===== src/rtl/clk_gen_scheduler.sv =====
// Programmable divided-clock burst generator: accepts a start request with period,
// burst length and start delay, then issues tick/clk_out for the requested half periods.
module clk_gen_scheduler #(
  parameter int CNT_WIDTH  = 32,
  parameter int TICK_WIDTH = 24
) (
  input  logic                  clk,
  input  logic                  reset_n,
  input  logic [CNT_WIDTH-1:0]  cfg_unit,
  input  logic [TICK_WIDTH-1:0] cfg_ticks,
  input  logic [CNT_WIDTH-1:0]  cfg_delay,
  input  logic                  start,
  input  logic                  abort,
  output logic                  busy,
  output logic                  done,
  output logic                  aborted,
  output logic                  err_cfg,
  output logic                  tick,
  output logic                  clk_out,
  output logic [TICK_WIDTH-1:0] tick_count
);

  typedef enum logic [1:0] {S_IDLE, S_DELAY, S_RUN, S_DONE} state_t;

  state_t                r_state, w_state_nxt;
  logic [CNT_WIDTH-1:0]  r_cnt, w_cnt_nxt;
  logic [CNT_WIDTH-1:0]  r_unit, w_unit_nxt;
  logic [CNT_WIDTH-1:0]  r_delay, w_delay_nxt;
  logic [TICK_WIDTH-1:0] r_ticks, w_ticks_nxt;
  logic [TICK_WIDTH-1:0] r_tick_count, w_tick_count_nxt;
  logic                  r_busy, r_done, r_aborted, r_err_cfg, r_tick, r_clk_out;
  logic                  w_done_nxt, w_aborted_nxt, w_err_cfg_nxt, w_tick_nxt, w_clk_out_nxt;

  // Next-state and next-output logic; all status outputs are pulses unless set here.
  always_comb begin
    w_state_nxt      = r_state;
    w_cnt_nxt        = r_cnt;
    w_unit_nxt       = r_unit;
    w_delay_nxt      = r_delay;
    w_ticks_nxt      = r_ticks;
    w_tick_count_nxt = r_tick_count;
    w_clk_out_nxt    = r_clk_out;
    w_done_nxt       = 1'b0;
    w_aborted_nxt    = 1'b0;
    w_err_cfg_nxt    = 1'b0;
    w_tick_nxt       = 1'b0;
    case (r_state)
      S_IDLE: begin
        if (start && !abort) begin
          if ((cfg_unit == {CNT_WIDTH{1'b0}}) || (cfg_ticks == {TICK_WIDTH{1'b0}})) begin
            w_err_cfg_nxt = 1'b1;
          end else begin
            w_unit_nxt       = cfg_unit;
            w_ticks_nxt      = cfg_ticks;
            w_delay_nxt      = cfg_delay;
            w_cnt_nxt        = {CNT_WIDTH{1'b0}};
            w_tick_count_nxt = {TICK_WIDTH{1'b0}};
            w_clk_out_nxt    = 1'b0;
            w_state_nxt      = (cfg_delay != {CNT_WIDTH{1'b0}}) ? S_DELAY : S_RUN;
          end
        end else begin
          w_state_nxt = S_IDLE;
        end
      end
      S_DELAY: begin
        if (abort) begin
          w_state_nxt   = S_IDLE;
          w_aborted_nxt = 1'b1;
          w_clk_out_nxt = 1'b0;
          w_cnt_nxt     = {CNT_WIDTH{1'b0}};
        end else if (r_cnt == (r_delay - CNT_WIDTH'(1))) begin
          w_state_nxt = S_RUN;
          w_cnt_nxt   = {CNT_WIDTH{1'b0}};
        end else begin
          w_cnt_nxt = r_cnt + CNT_WIDTH'(1);
        end
      end
      S_RUN: begin
        // Abort outranks the final tick, so a coincident abort leaves tick_count unincremented.
        if (abort) begin
          w_state_nxt   = S_IDLE;
          w_aborted_nxt = 1'b1;
          w_clk_out_nxt = 1'b0;
          w_cnt_nxt     = {CNT_WIDTH{1'b0}};
        end else if (r_cnt == r_unit) begin
          w_cnt_nxt        = {CNT_WIDTH{1'b0}};
          w_tick_nxt       = 1'b1;
          w_tick_count_nxt = r_tick_count + TICK_WIDTH'(1);
          if (r_tick_count == (r_ticks - TICK_WIDTH'(1))) begin
            w_state_nxt   = S_DONE;
            w_done_nxt    = 1'b1;
            w_clk_out_nxt = 1'b0;
          end else begin
            w_clk_out_nxt = ~r_clk_out;
          end
        end else begin
          w_cnt_nxt = r_cnt + CNT_WIDTH'(1);
        end
      end
      S_DONE: begin
        w_state_nxt = S_IDLE;
      end
      default: begin
        w_state_nxt   = S_IDLE;
        w_clk_out_nxt = 1'b0;
      end
    endcase
  end

  // State, latched configuration and registered outputs.
  always_ff @(posedge clk or negedge reset_n) begin
    if (!reset_n) begin
      r_state      <= S_IDLE;
      r_cnt        <= {CNT_WIDTH{1'b0}};
      r_unit       <= {CNT_WIDTH{1'b0}};
      r_delay      <= {CNT_WIDTH{1'b0}};
      r_ticks      <= {TICK_WIDTH{1'b0}};
      r_tick_count <= {TICK_WIDTH{1'b0}};
      r_busy       <= 1'b0;
      r_done       <= 1'b0;
      r_aborted    <= 1'b0;
      r_err_cfg    <= 1'b0;
      r_tick       <= 1'b0;
      r_clk_out    <= 1'b0;
    end else begin
      r_state      <= w_state_nxt;
      r_cnt        <= w_cnt_nxt;
      r_unit       <= w_unit_nxt;
      r_delay      <= w_delay_nxt;
      r_ticks      <= w_ticks_nxt;
      r_tick_count <= w_tick_count_nxt;
      r_busy       <= (w_state_nxt != S_IDLE);
      r_done       <= w_done_nxt;
      r_aborted    <= w_aborted_nxt;
      r_err_cfg    <= w_err_cfg_nxt;
      r_tick       <= w_tick_nxt;
      r_clk_out    <= w_clk_out_nxt;
    end
  end

  assign busy       = r_busy;
  assign done       = r_done;
  assign aborted    = r_aborted;
  assign err_cfg    = r_err_cfg;
  assign tick       = r_tick;
  assign clk_out    = r_clk_out;
  assign tick_count = r_tick_count;

endmodule


===== config.mk =====
export PLATFORM = asap7
export DESIGN_NAME = clk_gen_scheduler
export DESIGN_NICKNAME = d
export VERILOG_FILES = /design/src/rtl/clk_gen_scheduler.sv
export SDC_FILE = /design/constraint.sdc
export NUM_CORES = 1
export LEC_CHECK = 0
export ABC_CLOCK_PERIOD_IN_PS = 440
export BUFFER_PORTS_ARGS = -buffer_cell BUFx2_ASAP7_75t_R
export CORE_MARGIN = 3
export CORE_UTILIZATION = 28
export CORNER = TC
export CTS_CLUSTER_DIAMETER = 30
export CTS_CLUSTER_SIZE = 24
export DETAILED_ROUTE_END_ITERATION = 16
export SLEW_MARGIN = 25
export SYNTH_ARGS = -nofsm -noshare
export SYNTH_HDL_FRONTEND = slang
export SYNTH_SLANG_ARGS = --single-unit
export TNS_END_PERCENT = 50

===== constraint.sdc =====
# times in ps, capacitances in fF
create_clock -name clk -period 440 [get_ports clk]
set_input_delay 22 -clock clk [delete_from_list [all_inputs] [get_ports clk]]
set_output_delay 22 -clock clk [all_outputs]
set_load 1 [all_outputs]

==> impl_metrics.env, run 1 <==
export IMPL_synthCells=1125
export IMPL_wl_per_cell_um=2.41
export IMPL_worstSetupPathType="flip-flop to flip-flop"
export IMPL_tightest_slew_ps=140
export IMPL_fp_dieH_um=29.5
export IMPL_io_pins=122
export IMPL_cap_violations=0
export IMPL_max_freq_mhz=2220
export IMPL_cp_data_arrival_time_ps=524
export IMPL_htreeDepth=4
export IMPL_synth_area_leaders="DFFASRHQNx1 (37%), XNOR2x2 (8.4%), NOR2x1 (6.2%)"
export IMPL_die_x_um=29.5
export IMPL_yosysTopAreaCell="DFFASRHQNx1"
export IMPL_ys_flop_type="DFFASRHQNx1"
export IMPL_rsz0062_at_grt="yes"
export IMPL_fin_ws_ps=-11.4
export IMPL_syn_avg_cell_area_um2=0.137
export IMPL_async_flop_share_pct=100
export IMPL_start_util_pct=28.7
export IMPL_power_density_nw_per_um2=6680
export IMPL_cts_tree="built"
export IMPL_synth_area_um2=154
export IMPL_cp_max_fo=6
export IMPL_wirelength_um=4620
export IMPL_dr_total_vias=13300
export IMPL_grt_pass1_wl_um=6900
export IMPL_n_antenna_cell=0
export IMPL_ys_types=35
export IMPL_hpwl_um=3500
export IMPL_endpoint_kind="flip-flop"
export IMPL_cp_top_family="simple AND/OR/NAND/NOR gates"
export IMPL_fin_worst_skew_ps=6.93
export IMPL_drc=0
export IMPL_numCtsBuffers=17
export IMPL_hold_ws_ps=3.22
export IMPL_maxSlewViolCount=0
export IMPL_grt_max_degree=63
export IMPL_grt_total_usage_pct=6.38
export IMPL_vias_per_cell=6.97
export IMPL_yosys_warnings=1
export IMPL_first_global_vias=12500
export IMPL_io_buffer_count=121
export IMPL_required_ps=513
export IMPL_fin_cells=1915
export IMPL_slew_headroom_pct=56.3
export IMPL_hold_class="input port to flip-flop"
export IMPL_yosys_register_bits=152
export IMPL_core_um2=537
export IMPL_cpMaxStageDelayCell="OR5x2"
export IMPL_crit_path_start_kind="flip-flop"
export IMPL_peakVddDrop_mv=3.32
export IMPL_yosys_area_top_type_share_pct=37.4
export IMPL_dpl_cell_count=1609
export IMPL_drt_initial_drc_count=356
export IMPL_gp_congestion=0.569
export IMPL_grt_ovfl_total=0
export IMPL_fin_crit_sh_pct=103
export IMPL_setup_viol=20
export IMPL_dieArea_um2=867
export IMPL_hold_violations=0
export IMPL_drt_pre_antenna_iters=4
export IMPL_drive_gt1_share_pct=43.8
export IMPL_worstPathCellList="AND4x1 -> AND4x2 -> XNOR2x2 -> OR4x1 -> OR5x1 -> OR5x2 -> BUFx6f -> AO221x1 -> AO32x1"
export IMPL_cts_sinks=152
export IMPL_fp_row_count=85
export IMPL_period_needed_ps=451
export IMPL_path_buf_inv=1
export IMPL_postRouteAntennaNets=0
export IMPL_synth_seq_area_share_pct=37.4
export IMPL_finalNetCount=1825
export IMPL_root_buffer="BUFx8"
export IMPL_syn_to_final_growth_pct=34.6
export IMPL_status="finished with violations"
export IMPL_max_stage_delay_ps=74
export IMPL_violations="setup timing"
export IMPL_clk_latency_ps=83
export IMPL_clk_path_buf_depth=2
export IMPL_p_leak_uw=0.165
export IMPL_path_clk_slew_ps=13
worst register-to-register path, stage by stage (launching register included):
cell and delay, ps:
DFFASRHQNx1 67, AND4x1 41, AND4x2 49, XNOR2x2 40
OR4x1 39, OR5x1 39, OR5x2 75, BUFx6f 31
AO221x1 31, AO32x1 31
cell usage after synthesis, types with 20 or more instances:
master	instances
AND3x1	89
OR4x1	51
OA21x2	24
DFFASRHQNx1	152
OR5x1	24
XNOR2x2	81
AND4x1	43
AO21x1	101
NAND2x1	43
OR3x1	57
INVx1	80
AND2x2	47
OA211x2	20
XOR2x2	27
NOR2x1	110
BUFx2	65
OAI21x1	24
metal layers:
layer  up-vias  GRT usage (%)  wire [um]
M7           -              0          0
M6           0              0          0
M5           0           2.18        217
M4         108           2.48        476
M3         772           13.3       2330
M2        7425           13.0       1600
M1        5039              -          -
layout by cell type (no fill, tap or decap), drive strengths merged, types with 9 or more instances in the layout:
| cell | n |
|---|---|
| INV | 86 |
| TIEHI | 152 |
| BUF | 533 |
| AO221 | 12 |
| OA211 | 20 |
| AND2 | 47 |
| XNOR2 | 81 |
| AND5 | 13 |
| OR3 | 57 |
| OA21 | 24 |
| OR5 | 24 |
| AND4 | 43 |
| AO21 | 101 |
| NAND2 | 43 |
| OAI21 | 24 |
| OR2 | 13 |
| NOR2 | 110 |
| NAND3 | 9 |
| AND3 | 89 |
| DFFASRHQN | 152 |
| XOR2 | 27 |
| OR4 | 51 |
stage by stage:
step / total power (uW) / setup TNS [ps] / setup slack [ps] / instance area [um^2] / utilization [%]
after global placement: 811 / -28.6 / -5.54 / 179 / 33.4
after detailed placement: 814 / -64.7 / -8.28 / 179 / 33.4
after floorplan: 716 / 0 / 1.11 / 161 / -
after CTS: 1380 / -33.6 / -7.16 / 207 / 38.5
after global routing: 1430 / -244 / -15.9 / 207 / 38.6
final: 1390 / -101 / -11.4 / 207 / 38.6
where the power goes:
part | total, uW | switching (uW) | internal (uW)
Clock | 491 | 182 | 309
Sequential | 411 | 50.8 | 360
Combinational | 483 | 202 | 281
Total | 1390 | 435 | 950
area by class of cell:
type                    count  area [um^2]
well taps                 170         4.96
inverters                  80         3.50
clock buffers              25         6.46
multi-input cells         822         87.7
tie cells                 152         6.65
repair buffers            508         40.0
fillers                  2588          329
flip-flops and latches    152         57.6
clock inverters             6        0.452
cells by family after synthesis:
logic type	after synthesis	synth area share, %
AOI/OAI and AO/OA	211	14.6
xor gates and xnor gates	108	11.2
buffers and inverters	150	5.82
DFF	152	37.4
other	1	0.0284
and+or+nand+nor	503	30.9
what timing repair did:
action | in CTS | in global routing
gates resized for setup | 9 | 2
endpoints found under the setup margin | 27 | 31
pin swaps | 12 | 1
hold buffers | 265 | 0
setup buffers | 4 | 1
gates cloned | 3 | 0
endpoints found under the hold margin | 156 | 0
final timing paths:
path | start | to | slack [ps] | cells past startpoint
hold reg to reg | r_delay[31] | r_delay[31] | 79 | 2
max in group asynchronous | reset_n | r_cnt[15] | 331 | 7
setup reg to reg | r_delay[9] | r_cnt[29] | -11 | 9
hold / removal | abort | aborted | 3 | 4
min in group asynchronous | reset_n | r_ticks[18] | 11 | 5
setup / recovery | r_delay[9] | r_cnt[29] | -11 | 9
sequential cells by signal, summed over array words and instances, names as in the netlist:
name / count
r_delay: 32
tick_count: 24
aborted: 1
tick: 1
r_cnt: 32
done: 1
r_ticks: 24
clk_out: 1
busy: 1
r_state: 2
err_cfg: 1
r_unit: 32
Power figures use the tool's default switching activity.
==> run 2: changes to the inputs <==
Settings changed: SETUP_SLACK_MARGIN set to 50.0.
==> run 2 against run 1 <==
  * The run still ends with setup timing unresolved
  * Via count rose by 0.58%
  * Global-route usage rose by 0.13 points
  * First-iteration DRC count shrank 28%
  * Fmax is 2.1% higher
  * Critical endpoint is now r_cnt[10]
  * Register-to-register slack gained 9 ps
  * Clock skew is 12 ps higher
  * Clock-buffer cell count down 3
==> impl_metrics.env, run 2 (same netlist as run 1, synthesis figures left out) <==
export IMPL_status="finished with violations"
export IMPL_violations="setup timing"
export IMPL_htreeDepth=4
export IMPL_cpMaxStageDelayCell="DFFASRHQNx1"
export IMPL_rsz0062_at_grt="yes"
export IMPL_n_fill_cell=2488
export IMPL_grt_total_usage_pct=6.51
export IMPL_maxSlewViolCount=0
export IMPL_r2r_start="r_delay[7]"
export IMPL_hold_class="input port to flip-flop"
export IMPL_drc=0
export IMPL_die_x_um=29.5
export IMPL_multi_input_area_um2=89.0
export IMPL_core_um2=537
export IMPL_top_regs="r_cnt (32), r_delay (32), r_unit (32)"
export IMPL_peakVddDrop_mv=2.83
export IMPL_ff2ff_path_depth=10
export IMPL_fin_ws_ps=-2.26
export IMPL_clk_latency_ps=91
export IMPL_required_ps=510
export IMPL_hold_ws_ps=4.30
export IMPL_endpoint_kind="flip-flop"
export IMPL_numCtsBuffers=17
export IMPL_fp_row_count=85
export IMPL_max_stage_delay_ps=72
export IMPL_crit_top_cell="OR5x1"
export IMPL_drive_gt1_share_pct=44.5
export IMPL_tightest_slew_ps=215
export IMPL_fin_worst_skew_ps=18.5
export IMPL_whs_path_depth=5
export IMPL_clk_path_buf_depth=2
export IMPL_worstSetupPathType="flip-flop to flip-flop"
export IMPL_fin_crit_sh_pct=101
export IMPL_power_density_nw_per_um2=6650
export IMPL_path_clk_slew_ps=13
export IMPL_cp_data_arrival_time_ps=512
export IMPL_wl_per_cell_um=2.44
export IMPL_grt_ovfl_total=0
export IMPL_setup_viol=4
export IMPL_gp_congestion=0.574
export IMPL_wirelength_um=4710
export IMPL_mostFrequentLayoutCells="BUFx2 (387), DFFASRHQNx1 (152), TIEHIx1 (152), NOR2x1 (110), BUFx3 (107)"
export IMPL_n_antenna_cell=0
export IMPL_slew_headroom_pct=32.8
export IMPL_drt_pre_antenna_iters=4
export IMPL_grt_pass1_wl_um=7010
export IMPL_fin_total_pwr_uw=1400
export IMPL_cts_sinks=152
export IMPL_io_buffer_count=121
export IMPL_postRouteAntennaNets=0
export IMPL_worstPathCellList="AND4x1 -> AND4x2 -> AND5x1 -> XNOR2x2 -> OR5x1 -> OR5x1 -> BUFx6f -> BUFx12f -> OA21x2 -> OR4x1"
export IMPL_cp_max_fo=6
export IMPL_fin_tns_setup_ps=-6.81
export IMPL_r2r_setup_slack_ps=-2
export IMPL_drt_initial_drc_count=255
export IMPL_hold_violations=0
export IMPL_dieArea_um2=867
export IMPL_finalNetCount=1836
export IMPL_ff_latch_area_um2=57.6
export IMPL_final_common_cell="BUFx2"
export IMPL_worstHoldStart="cfg_unit[10]"
export IMPL_vias_per_cell=6.97
export IMPL_io_pins=122
export IMPL_p_leak_uw=0.172
export IMPL_cts_tree="built"
export IMPL_grt_max_degree=63
export IMPL_startpoint="r_delay[7]"
export IMPL_start_util_pct=28.7
export IMPL_rr_endpoint="r_cnt[10]"
export IMPL_cap_violations=0
export IMPL_max_freq_mhz=2260
export IMPL_root_buffer="BUFx8"
export IMPL_first_global_vias=12600
export IMPL_dpl_worst_slack_ps=-3.21
export IMPL_hpwl_um=3490
export IMPL_hold_end="r_unit[10]"
export IMPL_crit_path_start_kind="flip-flop"
export IMPL_dr_total_vias=13400
export IMPL_period_needed_ps=442
export IMPL_syn_to_final_growth_pct=36.6
export IMPL_fp_dieH_um=29.5
run 2: changes by cell type in the layout (fill, tap and decap cells not counted), sizes merged:
| cell | change |
|---|---|
| BUF | +7 |
| INV | +3 |
| AO221 | +1 |
run 2: metal layers:
metal  vias to the layer above  GRT usage [%]  wire, um
M4                         138           2.35       469
M2                        7485           12.9      1600
M5                           2           2.70       257
M1                        5065              -         -
M7                           -              0         0
M6                           0              0         0
M3                         732           13.6      2380
run 2: worst max path at each step:
stage / end / slack [ps] / depth (start not counted)
after floorplan: r_state[1] / 13 / 11
after global placement: r_cnt[16] / 2 / 9
after detailed placement: r_cnt[16] / -3 / 9
after CTS: r_cnt[10] / -0.3 / 10
after global routing: r_cnt[10] / -10 / 10
final: r_cnt[10] / -2 / 10
run 2: timing repair:
item / in CTS / in global routing
gates cloned: 3 / 0
hold buffers: 265 / 1
setup endpoints to repair: 55 / 56
endpoints found under the hold margin: 158 / 1
setup buffers: 13 / 3
gates resized for setup: 34 / 4
pin swaps: 56 / 64
run 2: final cells by class:
cell class | instances | area share, %
tie | 152 | 3.16
tap | 170 | 2.36
clock inverter | 9 | 0.360
sequential | 152 | 27.4
timing repair buffer | 518 | 19.8
clock buffer | 22 | 2.95
multi-input combinational | 823 | 42.3
inverter | 80 | 1.66
run 2: stage by stage:
stage / cell area (um^2) / util (%) / instances
3_3_place_gp: 180 / 33.5 / 1610
5_1_grt: 210 / 39.2 / 1926
6_report: 210 / 39.2 / 1926
4_1_cts: 210 / 39.1 / 1922
2_1_floorplan: 161 / - / 1276
3_5_place_dp: 180 / 33.5 / 1610
run 2: worst max-delay path: cells and delay by family, from the launching register on:
kind	cells	cell delay (ps)
simple gates	6	257
flops	1	72
buf+inv	2	46
xor+xnor	1	36
compound gates	1	17
run 2: power breakdown:
group          leakage [uW]  switching (uW)  total (uW)  internal [uW]
combinational         0.137             203         485            282
clock                0.0106             192         499            306
sequential           0.0241            55.1         415            360
==> run 3: changes to the inputs <==
Settings changed: CELL_PAD_IN_SITES_DETAIL_PLACEMENT set to 2, CELL_PAD_IN_SITES_GLOBAL_PLACEMENT set to 2, PLACE_DENSITY_LB_ADDON set to 0.1.
==> run 3 against run 2 <==
  * The run still ends with setup timing unresolved
  * Utilization about the same
  * Die area is the same
  * Design area up 0.13%
  * Critical endpoint is now r_cnt[29]
==> impl_metrics.env, run 3 (same netlist as run 1, synthesis figures left out) <==
export IMPL_status="finished with violations"
export IMPL_violations="setup timing"
export IMPL_core_um2=537
export IMPL_numCtsBuffers=17
export IMPL_vias_per_cell=6.88
export IMPL_power_share_clock_pct=35.5
export IMPL_worstPathCellList="AND4x1 -> AND4x2 -> XNOR2x2 -> OR4x1 -> OR5x1 -> OR5x1 -> BUFx3 -> AO221x1 -> AO32x1"
export IMPL_dpl_worst_slack_ps=-14.0
export IMPL_io_pins=122
export IMPL_max_freq_mhz=2160
export IMPL_cap_violations=0
export IMPL_clk_path_buf_depth=2
export IMPL_mostFrequentLayoutCells="BUFx2 (386), DFFASRHQNx1 (152), TIEHIx1 (152), BUFx3 (133), NOR2x1 (110)"
export IMPL_cts_tree="built"
export IMPL_n_antenna_cell=0
export IMPL_final_common_cell="BUFx2"
export IMPL_dieArea_um2=867
export IMPL_wirelength_um=5350
export IMPL_period_needed_ps=463
export IMPL_crit_path_start_kind="flip-flop"
export IMPL_worstSetupPathType="flip-flop to flip-flop"
export IMPL_root_buffer="BUFx8"
export IMPL_top_regs="r_cnt (32), r_delay (32), r_unit (32)"
export IMPL_dr_total_vias=13400
export IMPL_clk_latency_ps=86
export IMPL_tightest_slew_ps=203
export IMPL_p_leak_uw=0.170
export IMPL_drive_gt1_share_pct=45.0
export IMPL_hold_violations=0
export IMPL_worstHoldStart="cfg_ticks[5]"
export IMPL_path_clk_slew_ps=15
export IMPL_grt_max_degree=46
export IMPL_setup_viol=32
export IMPL_final_util_pct=39.3
export IMPL_fp_dieH_um=29.5
export IMPL_drc=0
export IMPL_cpMaxStageDelayCell="DFFASRHQNx1"
export IMPL_fin_worst_skew_ps=11.5
export IMPL_ff_latch_area_um2=57.6
export IMPL_power_density_nw_per_um2=6720
export IMPL_n_fill_cell=3316
export IMPL_maxSlewViolCount=0
export IMPL_max_stage_delay_ps=69
export IMPL_p_seq_share_pct=29.1
export IMPL_whs_path_depth=5
export IMPL_drt_initial_drc_count=195
export IMPL_peakVddDrop_mv=2.31
export IMPL_ff2ff_path_depth=9
export IMPL_fp_row_count=85
export IMPL_postRouteAntennaNets=0
export IMPL_cp_max_fo=7
export IMPL_p_int_uw=945
export IMPL_wl_per_cell_um=2.76
export IMPL_htreeDepth=4
export IMPL_drt_pre_antenna_iters=4
export IMPL_die_x_um=29.5
export IMPL_first_global_vias=13100
export IMPL_hold_ws_ps=9.60
export IMPL_r2r_start="r_delay[7]"
export IMPL_slew_headroom_pct=36.5
export IMPL_required_ps=512
export IMPL_fin_ws_ps=-22.9
export IMPL_fin_crit_sh_pct=105
export IMPL_grt_pass1_wl_um=7820
export IMPL_cts_sinks=152
export IMPL_crit_top_cell="OR5x1"
export IMPL_p_sw_share_pct=33.2
export IMPL_cp_data_arrival_time_ps=535
export IMPL_endpoint_kind="flip-flop"
export IMPL_multi_input_area_um2=88.6
export IMPL_syn_to_final_growth_pct=36.7
export IMPL_rsz0062_at_grt="yes"
export IMPL_startpoint="r_delay[7]"
export IMPL_hpwl_um=4110
export IMPL_finalNetCount=1852
export IMPL_grt_total_usage_pct=7.39
export IMPL_hold_class="input port to flip-flop"
export IMPL_start_util_pct=28.7
export IMPL_power_switching_uw=470
export IMPL_io_buffer_count=121
export IMPL_p_comb_share_pct=35.5
export IMPL_gp_congestion=0.567
export IMPL_grt_ovfl_total=0
run 3: changes by cell type in the layout (fill, tap and decap cells not counted), moves of 3 or more:
cell / before / now
BUFx6f: 19 / 16
BUFx12f: 5 / 0
INVx6: 0 / 4
BUFx3: 107 / 133
BUFx10: 4 / 0
BUFx8: 1 / 4
run 3: metrics by stage:
step	power [uW]	instance area (um^2)	instances	TNS, ps
5_1_grt	1460	211	1943	-799
3_5_place_dp	839	183	1640	-158
6_report	1420	211	1943	-473
3_3_place_gp	836	183	1640	-41.1
4_1_cts	1420	210	1939	-194
2_1_floorplan	716	161	1276	0
run 3: critical path: cells and delay by family, from the launching register on:
kind / cells / cell delay [ps]
xor gates and xnor gates: 1 / 40
DFF: 1 / 69
buffers and inverters: 1 / 35
and+or+nand+nor: 5 / 237
AOI/OAI and AO/OA: 2 / 64
run 3: area by class of cell:
cell class	instances	share of cell area, %
Clock buffer	21	2.80
Clock inverter	11	0.616
Inverter	80	1.66
Multi-Input combinational cell	822	42.0
Sequential cell	152	27.4
Tap cell	170	2.35
Tie cell	152	3.16
Timing Repair Buffer	535	20.0
run 3: power by group through the flow:
| stage | sequential [uW] | combinational [uW] | clock (uW) |
|---|---|---|---|
| 2_1_floorplan | 417 | 299 | 0 |
| 3_3_place_gp | 418 | 418 | 0 |
| 3_5_place_dp | 418 | 421 | 0 |
| 4_1_cts | 413 | 496 | 510 |
| 5_1_grt | 416 | 525 | 523 |
| 6_report | 412 | 502 | 502 |
run 3: final timing paths:
check / to / slack [ps]
max reg2reg: r_cnt[29] / -23
max in group asynchronous: r_delay[24] / 334
min in group asynchronous: r_unit[10] / 14
min: r_ticks[5] / 10
min reg2reg: tick_count[21] / 77
max: r_cnt[29] / -23
run 3: timing repair:
action | CTS | global route
setup buffers | 2 | 4
hold buffers | 265 | 0
pin swaps | 51 | 64
endpoints found under the setup margin | 58 | 56
resized for setup | 6 | 6
hold endpoints to repair | 131 | 0
run 3: per-layer routing:
metal / routed length, um / GRT usage, % / share of wire [%]
M7: 0 / 0 / 0
M6: 0 / 0 / 0
M4: 343 / 2.51 / 6.4
M3: 2680 / 15.5 / 50
M2: 2150 / 15.7 / 40
M5: 184 / 2.07 / 3.4
